`src/rtl/vc_pkg.sv`:
```
// vc_pkg: shared types for the victim cache controller.
package vc_pkg;
    typedef enum logic {VC_PROBE, VC_INSERT} vc_op_e;
    typedef enum logic [3:0] {IDLE, LKUP, LKCHK, INVAL, VRD, VCHK, WB, WR, DRTY, RESP} vc_state_e;
    localparam int VC_PERF_CNT_W = 16;
endpackage

```
`src/rtl/vc_victim_sel.sv`:
```
// vc_victim_sel: picks the lowest invalid way, else the round-robin way.
module vc_victim_sel #(
    parameter int NUM_WAYS = 4,
    localparam int WAY_W = $clog2(NUM_WAYS)
) (
    input  logic [NUM_WAYS-1:0] shadow_valid,
    input  logic [WAY_W-1:0]    rr_ptr,
    output logic [WAY_W-1:0]    victim,
    output logic                rr_advance
);
    always_comb begin
        victim = rr_ptr;
        for (int i = NUM_WAYS - 1; i >= 0; i--)
            if (!shadow_valid[i]) victim = WAY_W'(i);
    end
    assign rr_advance = &shadow_valid;
endmodule

```
`src/rtl/victim_cache_ctrl.sv`:
```
// victim_cache_ctrl: sequences tag_store commands for L1 probe/insert requests.
// Optional VC_PERF_CNT_EN adds saturating hit/miss/writeback counters.
module victim_cache_ctrl
    import vc_pkg::*;
#(
    parameter int TAG_WIDTH = 4,
    parameter int NUM_WAYS = 4,
    localparam int WAY_W = $clog2(NUM_WAYS)
) (
    input  logic                 clk,
    input  logic                 rst,
    input  logic                 req_valid,
    output logic                 req_ready,
    input  logic                 req_op,
    input  logic [TAG_WIDTH-1:0] req_tag,
    input  logic                 req_dirty,
    output logic                 resp_valid,
    output logic                 resp_hit,
    output logic [WAY_W-1:0]     resp_way,
    output logic                 ts_lookup_en,
    output logic                 ts_read_en,
    output logic                 ts_write_en,
    output logic                 ts_valid_clear,
    output logic                 ts_dirty_set,
    output logic                 ts_dirty_clear,
    output logic [TAG_WIDTH-1:0] ts_tag,
    output logic [WAY_W-1:0]     ts_way,
    input  logic                 ts_hit,
    input  logic [WAY_W-1:0]     ts_hit_way,
    input  logic                 ts_dirty_read,
    input  logic [TAG_WIDTH-1:0] ts_tag_read,
    output logic                 wb_valid,
    input  logic                 wb_ready,
    output logic [TAG_WIDTH-1:0] wb_tag
`ifdef VC_PERF_CNT_EN
    ,
    output logic [VC_PERF_CNT_W-1:0] hit_cnt,
    output logic [VC_PERF_CNT_W-1:0] miss_cnt,
    output logic [VC_PERF_CNT_W-1:0] wb_cnt
`endif
);
    vc_state_e state, next;
    vc_op_e op_q;
    logic [TAG_WIDTH-1:0] tag_q, wb_tag_q;
    logic dirty_q, hit_q;
    logic [WAY_W-1:0] way_q, rr_ptr, victim;
    logic [NUM_WAYS-1:0] shadow_valid;
    logic rr_advance;

    vc_victim_sel #(.NUM_WAYS(NUM_WAYS)) u_sel (
        .shadow_valid(shadow_valid),
        .rr_ptr(rr_ptr),
        .victim(victim),
        .rr_advance(rr_advance)
    );

    always_ff @(posedge clk) begin
        if (rst) state <= IDLE;
        else state <= next;
    end

    always_comb begin
        next = IDLE;
        case (state)
            IDLE:  next = req_valid ? LKUP : IDLE;
            LKUP:  next = LKCHK;
            LKCHK: next = op_q == VC_PROBE ? (ts_hit ? INVAL : RESP) :
                          (ts_hit || !rr_advance) ? WR : VRD;
            INVAL: next = RESP;
            VRD:   next = VCHK;
            VCHK:  next = ts_dirty_read ? WB : WR;
            WB:    next = wb_ready ? WR : WB;
            WR:    next = DRTY;
            DRTY:  next = RESP;
            RESP:  next = IDLE;
            default: next = IDLE;
        endcase
    end

    always_comb begin
        req_ready      = state == IDLE;
        resp_valid     = state == RESP;
        ts_lookup_en   = state == LKUP;
        ts_read_en     = state == VRD;
        ts_write_en    = state == WR;
        ts_valid_clear = state == INVAL;
        // a hit keeps its existing dirty bit; only a fresh clean line needs clearing
        ts_dirty_set   = state == DRTY && dirty_q;
        ts_dirty_clear = state == DRTY && !dirty_q && !hit_q;
        wb_valid       = state == WB;
    end

    assign ts_tag   = tag_q;
    assign ts_way   = way_q;
    assign resp_hit = hit_q;
    assign resp_way = way_q;
    assign wb_tag   = wb_tag_q;

    always_ff @(posedge clk) begin
        if (rst) begin
            op_q         <= VC_PROBE;
            tag_q        <= '0;
            dirty_q      <= 1'b0;
            hit_q        <= 1'b0;
            way_q        <= '0;
            wb_tag_q     <= '0;
            shadow_valid <= '0;
            rr_ptr       <= '0;
        end else begin
            if (state == IDLE && req_valid) begin
                op_q    <= vc_op_e'(req_op);
                tag_q   <= req_tag;
                dirty_q <= req_dirty;
            end
            if (state == LKCHK) begin
                hit_q <= ts_hit;
                if (ts_hit) way_q <= ts_hit_way;
                else if (op_q == VC_INSERT) begin
                    way_q <= victim;
                    if (rr_advance) rr_ptr <= rr_ptr + WAY_W'(1);
                end
            end
            if (state == VCHK) wb_tag_q <= ts_tag_read;
            if (state == WR) shadow_valid[way_q] <= 1'b1;
            if (state == INVAL) shadow_valid[way_q] <= 1'b0;
        end
    end

`ifdef VC_PERF_CNT_EN
    always_ff @(posedge clk) begin
        if (rst) begin
            hit_cnt  <= '0;
            miss_cnt <= '0;
            wb_cnt   <= '0;
        end else begin
            if (state == RESP && op_q == VC_PROBE && hit_q && hit_cnt != '1) hit_cnt <= hit_cnt + 1'b1;
            if (state == RESP && op_q == VC_PROBE && !hit_q && miss_cnt != '1) miss_cnt <= miss_cnt + 1'b1;
            if (wb_valid && wb_ready && wb_cnt != '1) wb_cnt <= wb_cnt + 1'b1;
        end
    end
`endif
endmodule
```
`config.mk`:
```
export PLATFORM = ihp-sg13g2
export DESIGN_NAME = victim_cache_ctrl
export DESIGN_NICKNAME = d
export VERILOG_FILES = /design/src/rtl/vc_pkg.sv /design/src/rtl/vc_victim_sel.sv /design/src/rtl/victim_cache_ctrl.sv
export SDC_FILE = /design/constraint.sdc
export NUM_CORES = 1
export LEC_CHECK = 0
export ABC_AREA = 1
export BUFFER_PORTS_ARGS = -buffer_cell sg13g2_buf_4
export CAP_MARGIN = 0
export CORE_MARGIN = 20
export CORE_UTILIZATION = 45
export CTS_CLUSTER_DIAMETER = 200
export CTS_CLUSTER_SIZE = 5
export DETAILED_ROUTE_END_ITERATION = 7
export GPL_TIMING_DRIVEN = 0
export PLACE_DENSITY = 0.75
export REMOVE_ABC_BUFFERS = 1
export SLEW_MARGIN = 30
export SYNTH_ARGS = -nofsm -noshare
export SYNTH_HDL_FRONTEND = slang
export SYNTH_HIERARCHICAL = 1
export SYNTH_SLANG_ARGS = --single-unit
```
`constraint.sdc`:
```
create_clock -name clk -period 2.9 [get_ports clk]
set_clock_uncertainty 0.15 [all_clocks]
set_input_delay 0.435 -clock clk [delete_from_list [all_inputs] [get_ports clk]]
set_output_delay 0.435 -clock clk [all_outputs]
set_load 0.05 [all_outputs]
```
======== After elaboration in Yosys (flattened, before gate mapping) ========
Index checks and enable logic that the tools add are counted.
storage, ports and cells
  register bits ........................... 23
  bits of input ports ..................... 18
operators by class
  add/subtract/negate cells ............... 1
  magnitude comparators ................... 2
  equal/unequal tests ..................... 9
  muxes and demuxes ....................... 18
  bitwise logic cells ..................... 4
  reduce and logical (&&, ||, !) cells .... 15
operators by type and width
  operator                                                           count
  one-hot mux 4 bit (8 select lines)                                 1
  2-to-1 mux 4 bit                                                   5
  == test 4 x 3 -> 1 bit, second input constant                      4
  2-to-1 mux 2 bit                                                   7
  == test 4 x 2 -> 1 bit, second input constant                      2
  == test 4 bit, second input constant                               2
  AND reduction 7 bit                                                1
  logical AND 1 bit                                                  5
  AND 4 bit                                                          1
  == test 4 x 1 -> 1 bit, second input constant                      1
  logical NOT 4 bit                                                  1
  2-to-1 mux 1 bit                                                   4
  inverter 4 bit                                                     1
  OR 4 bit                                                           1
  AND reduction 4 bit                                                1
  logical NOT 1 bit                                                  3
  less-than comparator 2 x 3 -> 1 bit, second input constant         1
  adder 2 x 1 -> 2 bit, second input constant                        1
  demux 1 bit (select 2 bit)                                         1
  greater-or-equal comparator 2 x 1 -> 1 bit, second input constant  1
  AND reduction 2 bit                                                1
  nonzero test 2 bit                                                 1
  OR reduction 2 bit                                                 1
  logical OR 1 bit                                                   1
  inverter 1 bit                                                     1

======== Logic depth before layout (Yosys ltp) ========
Gate-level depths: netlist of run 1.
  depth after elaboration ................. 9
  depth in mapped cells ................... 7
  depth with buffers taken out ............ 7

======== By module ========
The synthesis of run 1 kept the hierarchy.
by module, submodules not included
  module             times used  cells each  area an instance (um2)  seq. area each (um2)
  victim_cache_ctrl  1           151         2,193.6                 1,126.7
  vc_victim_sel      1           10          92.5                    0.0

======== Least setup slack after synthesis of run 1 ========
Ideal clock, no wire load.
  path kind ............................... flip-flop to output port
  start ................................... register hit_q, in the netlist resp_hit
  end ..................................... output ts_dirty_clear
  data arrival time ....................... 1.015 ns
  slack ................................... 1.300 ns
  cell stages (with the launch flop) ...... 2
  cell sequence ........................... dfrbpq_1 > nor4_1
between the ends
  cells in the longest elaborated chain, start to end .. 2
RTL lines
  item                      line                      source
  start: declaration        victim_cache_ctrl.sv:45   logic dirty_q, hit_q;
  start signal: assignment  victim_cache_ctrl.sv:116  hit_q <= ts_hit;
  logical NOT 1 bit         victim_cache_ctrl.sv:89   ts_dirty_clear = state == DRTY && !dirty_q && !hit_q;
  logical AND 1 bit         victim_cache_ctrl.sv:89
  end: declaration          victim_cache_ctrl.sv:25   output logic ts_dirty_clear,
No other way between the ends.

======== Worst setup path after layout of run 1 ========
  start ................................... register state[1]
  end ..................................... output ts_dirty_set
between the ends
  cells in the longest elaborated chain, start to end .. 2
RTL lines
  item                      line                     source
  start: declaration        victim_cache_ctrl.sv:42  vc_state_e state, next;
  start signal: assignment  victim_cache_ctrl.sv:59  else state <= next;
  == test 4 bit             victim_cache_ctrl.sv:88  ts_dirty_set = state == DRTY && dirty_q;
  logical AND 1 bit         victim_cache_ctrl.sv:88
  end: declaration          victim_cache_ctrl.sv:24  output logic ts_dirty_set,
No other way between the ends.

==> results.md, run 1 <==
- Distinct cells, synth: 22
- DP Worst Slack: about 1.5 ns
- Tap cells: 0
- Max VDD drop: between 1500 and 2000 uV
- CTS tree: built
- Final hold vios: 0
- Cell row count: 18
- Commonest cells in the netlist: 25 x inv_1, 24 x a21oi_1, 23 x dfrbpq_1
- Initial drt markers: 85
- Synth top area cells: dfrbpq_1 49%, a21oi_1 9.5%, o21ai_1 6.3%
- CTS Hold Bufs: 0
- Fin. max-slew vios: 0
- Share of post-route cells with drive strength above 1: a little over a quarter
- Initial cell density of the core: 47.3%
- Total negative slack: 0 ns
- First-pass GRT wire length: roughly 7.5 mm
- Area grow syn2layout: 34.1%
- Syn_area_per_cell: 14.2 um2
- Achievable frequency: between 600 and 700 MHz
- Drt total wl: roughly 4.5 mm
- Synthesis-stage register bit count: 23
- WL/cell: ~20 um
- Measured slew at the worst slew-check pin: approximately 0.21 ns
- GPL Wtd Cong: 0.525
- PnR worst setup slack: between 1 and 1.5 ns
- Worst R2R Path Depth: 7
- Ordered list of cells on the worst path: nor2_2, inv_1, nor2_1, and2_1, buf_4
- Req. time, crit path: ~2.3 ns
- TritonCTS buffer count: 5
- DR DRC count: 0
- Clock Latency Late Sink: between 0.15 and 0.2 ns
- PortBufs: 39
- Maximum clock path buffer count: 2
- Max cap viols: 0
- Sequential share of the synthesized area: 49.3%
- Fill cells: about 260
- Pins over their fanout limit: 0
- Metal4 wire len: roughly 88 um
- Number of antenna violations at the first check in global routing: 0
- Setup crit end kind: primary output
- Netlist Area Pre-Place: around 0.0023 mm2
- Minimum period implied by the final worst setup slack: ~1.6 ns
- Worst r2r src: state[1]
- Vias in the first global route: 1199
- # diodes: 0
- ANT nets after route: 0
- Hold EP: wb_tag[0]
- DIE WIDTH: between 100 and 150 um
- Post-CTS sizing: 0
- Tcrit/Tclk final: a little over half
- Root Buffer: buf_4
- Detailed placer's ending HPWL: 3.77 mm
- Post-synth top flop: dfrbpq_1
- Core area: roughly 0.0048 mm2
- Hold Startpoint: wb_tag[0]
- Worst slew margin: 91.5%
- Synth Warn #: 4
- Clock transition at path regs: 0.04 ns
- Leakage: 126 nW
- RSZ-0062 raised after global routing: false
- Grt ovf: 0
- Worst hold path class: flop to flop
- CP top delay family: simple AND/OR/NAND/NOR gates
- Buf+Inv Stages, Crit Path: 2
- Critical path launch point type: flop
- Crit path DAT: 0.98 ns
- Top-level port count: 40
- Worst R2R Setup Slack: approximately 1.7 ns
- Critical path's slowest cell: dfrbpq_1
- Worst r2r dst: ts_tag[3]
- Via density: 5.06
- Post-CTS setup buffers: 0
- Die H: 111 um
- Most common cell in the netlist: inv_1
- Vias: ~1200
- Clock sink count: 23
- All-Layer GR Usage: ~5.5%
- Status: finished clean
- Synth area leader: dfrbpq_1
- Crit path kind: flop to primary output
- Yosys top cell area share: 49.3%
- Gate Count Post-Synth: approximately 160
- Pin count of the biggest net entering global routing: 9
- PwrDens: 309 mW/mm2
- WL Metal2: ~2.7 mm
- Crit-path max FO: 5
- Layout Nets: approximately 250
- # setup viols final: 0
- Hold depth: 2
- Die area: around 0.012 mm2
- Routed length on Metal3: ~1.7 mm
- CTS H-tree lvls: 2
- Max stage delay on crit path: 0.23 ns
- First-pass DRT Iterations: 4
cell usage in the layout (no fill, tap or decap), types with 2 or more instances in the layout:
| cell | netlist | layout |
|---|---|---|
| a21oi_1 | 24 | 24 |
| and2_1 | 2 | 2 |
| buf_1 | 2 | 4 |
| buf_4 | 1 | 44 |
| dfrbpq_1 | 23 | 23 |
| inv_1 | 25 | 26 |
| inv_2 | 2 | 2 |
| nand2_1 | 12 | 12 |
| nand2_2 | 5 | 5 |
| nand2b_1 | 2 | 2 |
| nand3_1 | 4 | 4 |
| nor2_1 | 14 | 14 |
| nor2_2 | 7 | 7 |
| nor2b_1 | 11 | 11 |
| nor3_1 | 5 | 5 |
| o21ai_1 | 16 | 16 |
| tiehi | 1 | 23 |
final cells by class:
cell class	instances	area (um2)	share of cell area (%)
repair buffers	43	595	19.4
multi-input cells	106	949	30.9
clock inverters	1	5.44	0.178
clock buffers	5	72.6	2.37
inverters	27	151	4.91
flip-flops and latches	23	1130	36.7
tie cells	23	167	5.44
worst max path at each step:
| stage | end | start | cells after the start |
|---|---|---|---|
| finish | ts_dirty_set | state[1] | 5 |
| global route | ts_read_en | state[2] | 5 |
| CTS | ts_dirty_set | state[1] | 5 |
| detailed placement | ts_tag[3] | req_valid | 6 |
| global placement | ts_dirty_set | state[1] | 5 |
| floorplan | ts_dirty_clear | resp_hit | 1 |
worst reg2reg max path, delay by kind of cell, from the launching register on:
kind / cells / stage delay, ns
buf+inv: 2 / 0.33
flops: 1 / 0.23
compound gates: 2 / 0.16
simple gates: 3 / 0.24
power by group:
part / internal (mW) / switching [mW]
logic: 0.110 / 0.187
clock network: 0.0646 / 0.0693
registers: 0.490 / 0.0265
layer usage:
layer / track usage (%) / part of all wire (%)
Metal2: 15.8 / 60
Metal3: 7.30 / 38
Metal4: 0 / 1.9
Metal5: 0 / 0
cells by family (layout without fill, tap and decap cells):
family                 after synthesis  after routing  share of synthesized area, %
AND/OR/NAND/NOR                     64             64                          24.5
flip-flops                          23             23                          49.3
AO/OA/AOI/OAI                       42             42                          17.0
other                                1             23                         0.317
buffers and inverters               31             76                          8.89
through the flow:
| stage | power (mW) | hold WS, ns | util, % | std cells | instance area, um2 |
|---|---|---|---|---|---|
| floorplan | 0.709 | 0.124 | - | 179 | 2390 |
| CTS | 0.956 | 0.144 | 63.4 | 228 | 3070 |
| global route | 0.994 | 0.162 | 63.4 | 228 | 3070 |
| finish | 0.948 | 0.142 | 63.4 | 228 | 3070 |
| detailed placement | 0.821 | 0.132 | 61.8 | 222 | 2990 |
| global placement | 0.810 | 0.129 | 61.2 | 218 | 2960 |
flip-flops by register name, indices dropped and copies added, names as in the netlist:
| signal | cells |
|---|---|
| dirty_q | 1 |
| rr_ptr | 2 |
| shadow_valid | 4 |
| op_q | 1 |
| wb_tag | 4 |
| resp_way | 2 |
| state | 4 |
| ts_tag | 4 |
| resp_hit | 1 |
(Power assumes the default switching activity.)
==> run 2: changes to the inputs <==
--- a/config.mk
+++ b/config.mk
@@ -5,7 +5,7 @@
 export SDC_FILE = /design/constraint.sdc
 export NUM_CORES = 1
 export LEC_CHECK = 0
-export ABC_AREA = 1
+export ABC_AREA = 0
 export BUFFER_PORTS_ARGS = -buffer_cell sg13g2_buf_4
 export CAP_MARGIN = 0
 export CORE_MARGIN = 20
@@ -14,7 +14,7 @@
 export CTS_CLUSTER_SIZE = 5
 export DETAILED_ROUTE_END_ITERATION = 7
 export GPL_TIMING_DRIVEN = 0
-export PLACE_DENSITY = 0.75
+export PLACE_DENSITY = 0.78
 export REMOVE_ABC_BUFFERS = 1
 export SLEW_MARGIN = 30
 export SYNTH_ARGS = -nofsm -noshare
==> constraint.sdc (replaced) <==
create_clock -name clk -period 1.4 [get_ports clk]
set_clock_uncertainty 0.15 [all_clocks]
set_input_delay 0.21 -clock clk [delete_from_list [all_inputs] [get_ports clk]]
set_output_delay 0.21 -clock clk [all_outputs]
set_load 0.05 [all_outputs]
==> results.md, run 2 <==
- Worst R2R Path Depth: 6 (-1)
- First-pass GRT wire length: 8.11 mm (+8.8%)
- Max cap viols: 0 (unchanged)
- Worst hold path class: input port to flop
- All-Layer GR Usage: 5.93% (+0.45 points)
- Hold Startpoint: ts_tag_read[1]
- Commonest cells in the netlist: 23 x a21oi_1, 23 x dfrbpq_1, 16 x nand2_1
- Vias in the first global route: 1241 (+3.5%)
- Syn_area_per_cell: 15.4 um2 (+8.7%)
- Synth area leader: dfrbpq_1
- Most common cell after layout, fill and taps aside: buf_4
- Req. time, crit path: 1.04 ns (-1.28 ns)
- Initial drt markers: 85 (unchanged)
- Fin. max-slew vios: 0 (unchanged)
- Netlist Area Pre-Place: 0.00232 mm2 (+1.3%)
- RSZ-0062 raised after global routing: true
- Routed length on Metal3: 2.17 mm (+27%)
- Root Buffer: buf_4
- Pin count of the biggest net entering global routing: 9 (unchanged)
- Maximum clock path buffer count: 2 (unchanged)
- WL Metal2: 2.96 mm (+8.1%)
- Vias: 1239 (+7.5%)
- Area grow syn2layout: 41.3%
- GPL Wtd Cong: 0.538 (+2.4%)
- Number of antenna violations at the first check in global routing: 0 (unchanged)
- Worst r2r dst: ts_tag[0]
- # setup viols final: 0 (unchanged)
- First-pass DRT Iterations: 4 (unchanged)
- Compound-Gate Fraction of Synth Area: 13.2% (-3.7 points)
- Die H: 112 um (+0.40%)
- Xor/xnor share of the synthesized area: 1.25% (+1.3 points)
- Distinct cells, synth: 30 (+36%)
- PortBufs: 39 (unchanged)
- Synth Warn #: 4 (unchanged)
- Crit path kind: flop to primary output
- Hold depth: 3 (+1)
- Worst slew margin: 92.4% (+0.86 points)
- Final Power: 1.71 mW (+81%)
- WL/cell: 22.5 um (+13%)
- Measured slew at the worst slew-check pin: 0.192 ns (-0.0215 ns)
- Placed inst area: 0.00303 mm2 (+1.5%)
- Grt ovf: 0 (unchanged)
- Crit path DAT: 0.99 ns (about the same)
- Drt total wl: 5.17 mm (+14%)
- Post-synth top flop: dfrbpq_1
- Share of post-route cells with drive strength above 1: 27.0% (+0.64 points)
- Clock sink count: 23 (unchanged)
- Initial cell density of the core: 47.6% (+0.28 points)
- Worst Hold Slack: 0.0326 ns (-0.109 ns)
- Final hold vios: 0 (unchanged)
- Leakage: 121 nW (-4.0%)
- Crit-path max FO: 8 (+3)
- Pins over their fanout limit: 0 (unchanged)
- Clock transition at path regs: 0.04 ns (about the same)
- Top-level port count: 40 (unchanged)
- Core area: 0.00487 mm2 (+0.68%)
- Mux share of post-synthesis cell area: 1.57% (+1.6 points)
- Metal4 wire len: 38 um (-57%)
- Critical path launch point type: flop
- Achievable frequency: 743 MHz
- CTS H-tree lvls: 2 (unchanged)
- CTS tree: built
- Most frequent cells in the layout: 43 x buf_4, 23 x a21oi_1, 23 x tiehi
- Post-route cell area: 0.00327 mm2 (+6.7%)
- DR DRC count: 0 (unchanged)
- Worst R2R Setup Slack: 0.11 ns (-1.56 ns)
- Non-Filler Instances: 230 (+0.88%)
- Tcrit/Tclk final: between 90% and 100%
- Yosys top cell area share: 48.7% (-0.62 points)
- Worst r2r src: state[0]
- Synthesis-stage register bit count: 23 (unchanged)
- # diodes: 0 (unchanged)
- Minimum period implied by the final worst setup slack: roughly 1.3 ns
- Simple-gate share of the synthesized area: 30.3% (+5.8 points)
- Hold EP: wb_tag[1]
- Detailed placer's ending HPWL: 4.13 mm (+9.4%)
- Cell row count: 18 (unchanged)
- Largest family of logic cells by synthesized area: simple AND/OR/NAND/NOR gates
- ANT nets after route: 0 (unchanged)
- Status: finished clean
- Max VDD drop: 4160 uV (+140%)
- Setup crit end kind: primary output
- Synth top area cells: dfrbpq_1 49%, a21oi_1 9.0%, nand2_1 5.0%
- Sequential share of the synthesized area: 48.7% (-0.62 points)
- Tap cells: 0 (unchanged)
- DIE WIDTH: 112 um (+0.40%)
- Die area: 0.0125 mm2 (+0.81%)
- PwrDens: 523 mW/mm2 (+69%)
- Gate Count Post-Synth: 150 (-6.8%)
- Total negative slack: 0 ns (unchanged)
- TritonCTS buffer count: 5 (unchanged)
- Via density: 5.39 (+6.5%)
- Layout Nets: 249 (+0.81%)
- Clock Latency Late Sink: 0.19 ns (about the same)
- Post-Place Cells: 213 (-4.1%)
## run 2: cell count changes after synthesis, sizes merged, moves of 4 or more
| cell | delta |
|---|---|
| inv | -22 |
| nand3 | +4 |
| nor3 | +4 |
| o21ai | -8 |
| nor2 | -8 |
| buf | +4 |
## run 2: final cells by class
| type | instances | area, um2 |
|---|---|---|
| fillers | 246 | 1590 |
| flip-flops and latches | 23 | 1130 |
| multi-input cells | 113 | 1100 |
| repair buffers | 60 | 764 |
| tie cells | 23 | 167 |
| clock buffers | 5 | 72.6 |
| inverters | 5 | 29.0 |
| clock inverters | 1 | 5.44 |
## run 2: how the worst max path moves through the flow
stage / start / endpoint / cells after the start / slack [ns]
after global placement: state[3] / ts_write_en / 4 / 0.07
after detailed placement: state[3] / state[0] / 6 / -0.01
after CTS: state[3] / ts_dirty_clear / 5 / 0.008
final: state[2] / ts_dirty_clear / 6 / 0.05
after floorplan: state[2] / state[0] / 5 / -0.07
after global routing: shadow_valid[1] / rr_ptr[1] / 6 / -0.009
## run 2: worst max-delay path, cell delays in order, from the launching register on
cell and delay [ns]:
dfrbpq_2 0.19, buf_8 0.08, inv_2 0.04, nand2_2 0.06, or3_1 0.18, nor3_2 0.11
buf_8 0.12
## run 2: report_power, final
part / switching, mW / internal [mW] / total, mW
clock: 0.141 / 0.134 / 0.275
combinational: 0.275 / 0.181 / 0.457
sequential: 0.0272 / 0.952 / 0.979
total: 0.444 / 1.27 / 1.71
## run 2: stage by stage
step	worst slack, ns	util (%)
6_report	0.0543	67.2
5_1_grt	-0.00906	67.2
4_1_cts	0.00765	66.0
3_5_place_dp	-0.0129	62.3
3_3_place_gp	0.0654	60.9
2_1_floorplan	-0.0704	-
## run 2: what timing repair did
item | 4_1_cts | 5_1_grt
pin swaps | 4 | 3
endpoints found under the setup margin | 12 | 10
resized for setup | 12 | 5
setup buffers | 6 | 5
hold buffers | 0 | 0
## run 2: kinds of logic (layout without fill, tap and decap cells)
group                  Yosys count  after routing
buffers and inverters           13             71
multiplexers                     2              2
flip-flops                      23             23
XOR/XNOR                         2              2
AO/OA/AOI/OAI                   33             33
AND/OR/NAND/NOR                 76             76
other                            1             23
## run 2: metal layers
layer / track usage (%) / vias to the layer above / share of wire [%]
Metal5: 0 / - / 0
Metal4: 0 / 0 / 0.74
Metal3: 8.55 / 12 / 42
Metal2: 16.2 / 553 / 57
Metal1: - / 674 / -
==> run 3: changes to the inputs <==
--- a/config.mk
+++ b/config.mk
@@ -8,7 +8,7 @@
 export ABC_AREA = 0
 export BUFFER_PORTS_ARGS = -buffer_cell sg13g2_buf_4
 export CAP_MARGIN = 0
-export CORE_MARGIN = 20
+export CORE_MARGIN = 24
 export CORE_UTILIZATION = 45
 export CTS_CLUSTER_DIAMETER = 200
 export CTS_CLUSTER_SIZE = 5
==> results.md, run 3 (same netlist as run 2, synthesis figures left out) <==
- DR DRC count: 0 (unchanged)
- DIE WIDTH: 120 um (+7.2%)
- Vias in the first global route: 1234 (-0.56%)
- WL/cell: 23.4 um (+4.2%)
- PwrDens: 528 mW/mm2 (+0.94%)
- Cell row count: 18 (unchanged)
- Die H: 120 um (+7.2%)
- Worst slew margin: 92.9% (+0.50 points)
- Critical path's slowest cell: dfrbpq_1
- PortBufs: 39 (unchanged)
- Grt ovf: 0 (unchanged)
- Most frequent cells in the layout: 45 x buf_4, 23 x a21oi_1, 23 x tiehi
- Req. time, crit path: 1.04 ns (about the same)
- WL Metal2: 2.99 mm (+0.98%)
- Detailed placer's ending HPWL: 4.24 mm (+2.8%)
- Layout Nets: 247 (-0.80%)
- Pin count of the biggest net entering global routing: 9 (unchanged)
- PnR worst setup slack: 0.0350 ns (-0.0193 ns)
- Clock sink count: 23 (unchanged)
- Share of post-route cells with drive strength above 1: 27.6% (+0.68 points)
- Critical path launch point type: flop
- Drt total wl: 5.34 mm (+3.3%)
- TritonCTS buffer count: 5 (unchanged)
- Crit path kind: flop to primary output
- DP Worst Slack: 0.0147 ns (+0.0276 ns)
- Final Power: 1.72 mW (+0.49%)
- Max stage delay on crit path: 0.22 ns (+0.03 ns)
- Buf+Inv Stages, Crit Path: 2 (-1)
- Ordered list of cells on the worst path: buf_8, nand2_2, or3_1, nor3_2, buf_8
- First-pass GRT wire length: 8.13 mm (+0.26%)
- Status: finished clean
- Metal4 wire len: 180 um (+370%)
- Minimum period implied by the final worst setup slack: 1.37 ns (+0.0193 ns)
- Most frequent CP cell: buf_8
- CTS H-tree lvls: 2 (unchanged)
- All-Layer GR Usage: 5.21% (-0.72 points)
- Clock Latency Late Sink: 0.19 ns (about the same)
- # diodes: 0 (unchanged)
- Top Metal Used: Metal4
- Crit-path max FO: 8 (unchanged)
- Number of antenna violations at the first check in global routing: 0 (unchanged)
- Leakage: 120 nW (-1.0%)
- Final hold vios: 0 (unchanged)
- Fill cells: 255 (+3.7%)
- Max cap viols: 0 (unchanged)
- Measured slew at the worst slew-check pin: 0.179 ns (-0.0126 ns)
- Setup crit end kind: primary output
- Fin. max-slew vios: 0 (unchanged)
- Tcrit/Tclk final: 97.5% (+1.4 points)
- Crit path DAT: 1.01 ns (+0.02 ns)
- CP top delay family: simple AND/OR/NAND/NOR gates
- First-pass DRT Iterations: 4 (unchanged)
- # setup viols final: 0 (unchanged)
- Core area: 0.00487 mm2 (unchanged)
- Initial drt markers: 43 (-49%)
- ANT nets after route: 0 (unchanged)
- Root Buffer: buf_4
- Die area: 0.0143 mm2 (+15%)
- Achievable frequency: 733 MHz (-1.4%)
- Most common cell after layout, fill and taps aside: buf_4
- Top-level port count: 40 (unchanged)
- Worst hold path class: input port to flop
- Via density: 5.54 (+2.8%)
- Area grow syn2layout: 40.7%
- CTS tree: built
- GPL Wtd Cong: 0.516 (-4.1%)
- Initial cell density of the core: 47.6% (unchanged)
- Maximum clock path buffer count: 2 (unchanged)
- CTS Hold Bufs: 0 (unchanged)
- Tap cells: 0 (unchanged)
- Pins over their fanout limit: 0 (unchanged)
- Max VDD drop: 3430 uV (-18%)
- Routed length on Metal3: 2.17 mm (unchanged)
- Vias: 1263 (+1.9%)
- Clock transition at path regs: 0.04 ns (about the same)
==> run 3: where the power goes <==
part | internal [mW] | switching [mW]
registers | 0.951 | 0.0271
clock network | 0.134 | 0.144
logic | 0.185 | 0.279
total | 1.27 | 0.449
==> run 3: metrics by stage <==
stage / cells / TNS [ns] / hold slack, ns / area, um2 / util [%]
2_1_floorplan: 164 / -0.450 / 0.113 / 2400 / -
3_3_place_gp: 203 / 0 / 0.140 / 2960 / 60.9
3_5_place_dp: 213 / 0 / 0.149 / 3030 / 62.3
4_1_cts: 224 / 0 / 0.0345 / 3190 / 65.6
5_1_grt: 228 / -0.0166 / 0.0386 / 3260 / 66.9
6_report: 228 / 0 / 0.0385 / 3260 / 66.9
==> run 3: path summary, 6_finish.rpt <==
check / start / to / slack (ns) / depth (start not counted)
worst max-delay path: state[3] / ts_dirty_clear / 0.03 / 5
worst min-delay path: req_op / op_q / 0.04 / 3
worst max register to register: shadow_valid[2] / rr_ptr[1] / 0.12 / 6
worst min register to register: ts_tag[0] / ts_tag[0] / 0.16 / 2
==> run 3: final cells by class <==
class                           count  area, um2  area share [%]
Clock buffer                        5       72.6            2.23
Clock inverter                      1       5.44           0.167
Inverter                            5       29.0           0.891
Multi-Input combinational cell    113       1110            34.0
Sequential cell                    23       1130            34.7
Tie cell                           23        167            5.13
Timing Repair Buffer               58        748            23.0
==> run 3: routing by layer <==
metal	GRT usage, %	up-vias
Metal1	-	670
Metal2	14.2	565
Metal3	7.50	28
Metal4	0	0
Metal5	0	-
==> run 3: worst register-to-register path: cells and delay by family (launching register included) <==
family / cells / stage delay (ns)
AND/OR/NAND/NOR: 5 / 0.67
flip-flops: 1 / 0.22
XOR/XNOR: 1 / 0.12
==> run 3: what timing repair did <==
action,CTS,global route
hold endpoints to repair,0,0
resized for setup,10,8
setup endpoints to repair,9,12
pin swaps,3,4
setup buffers,5,4
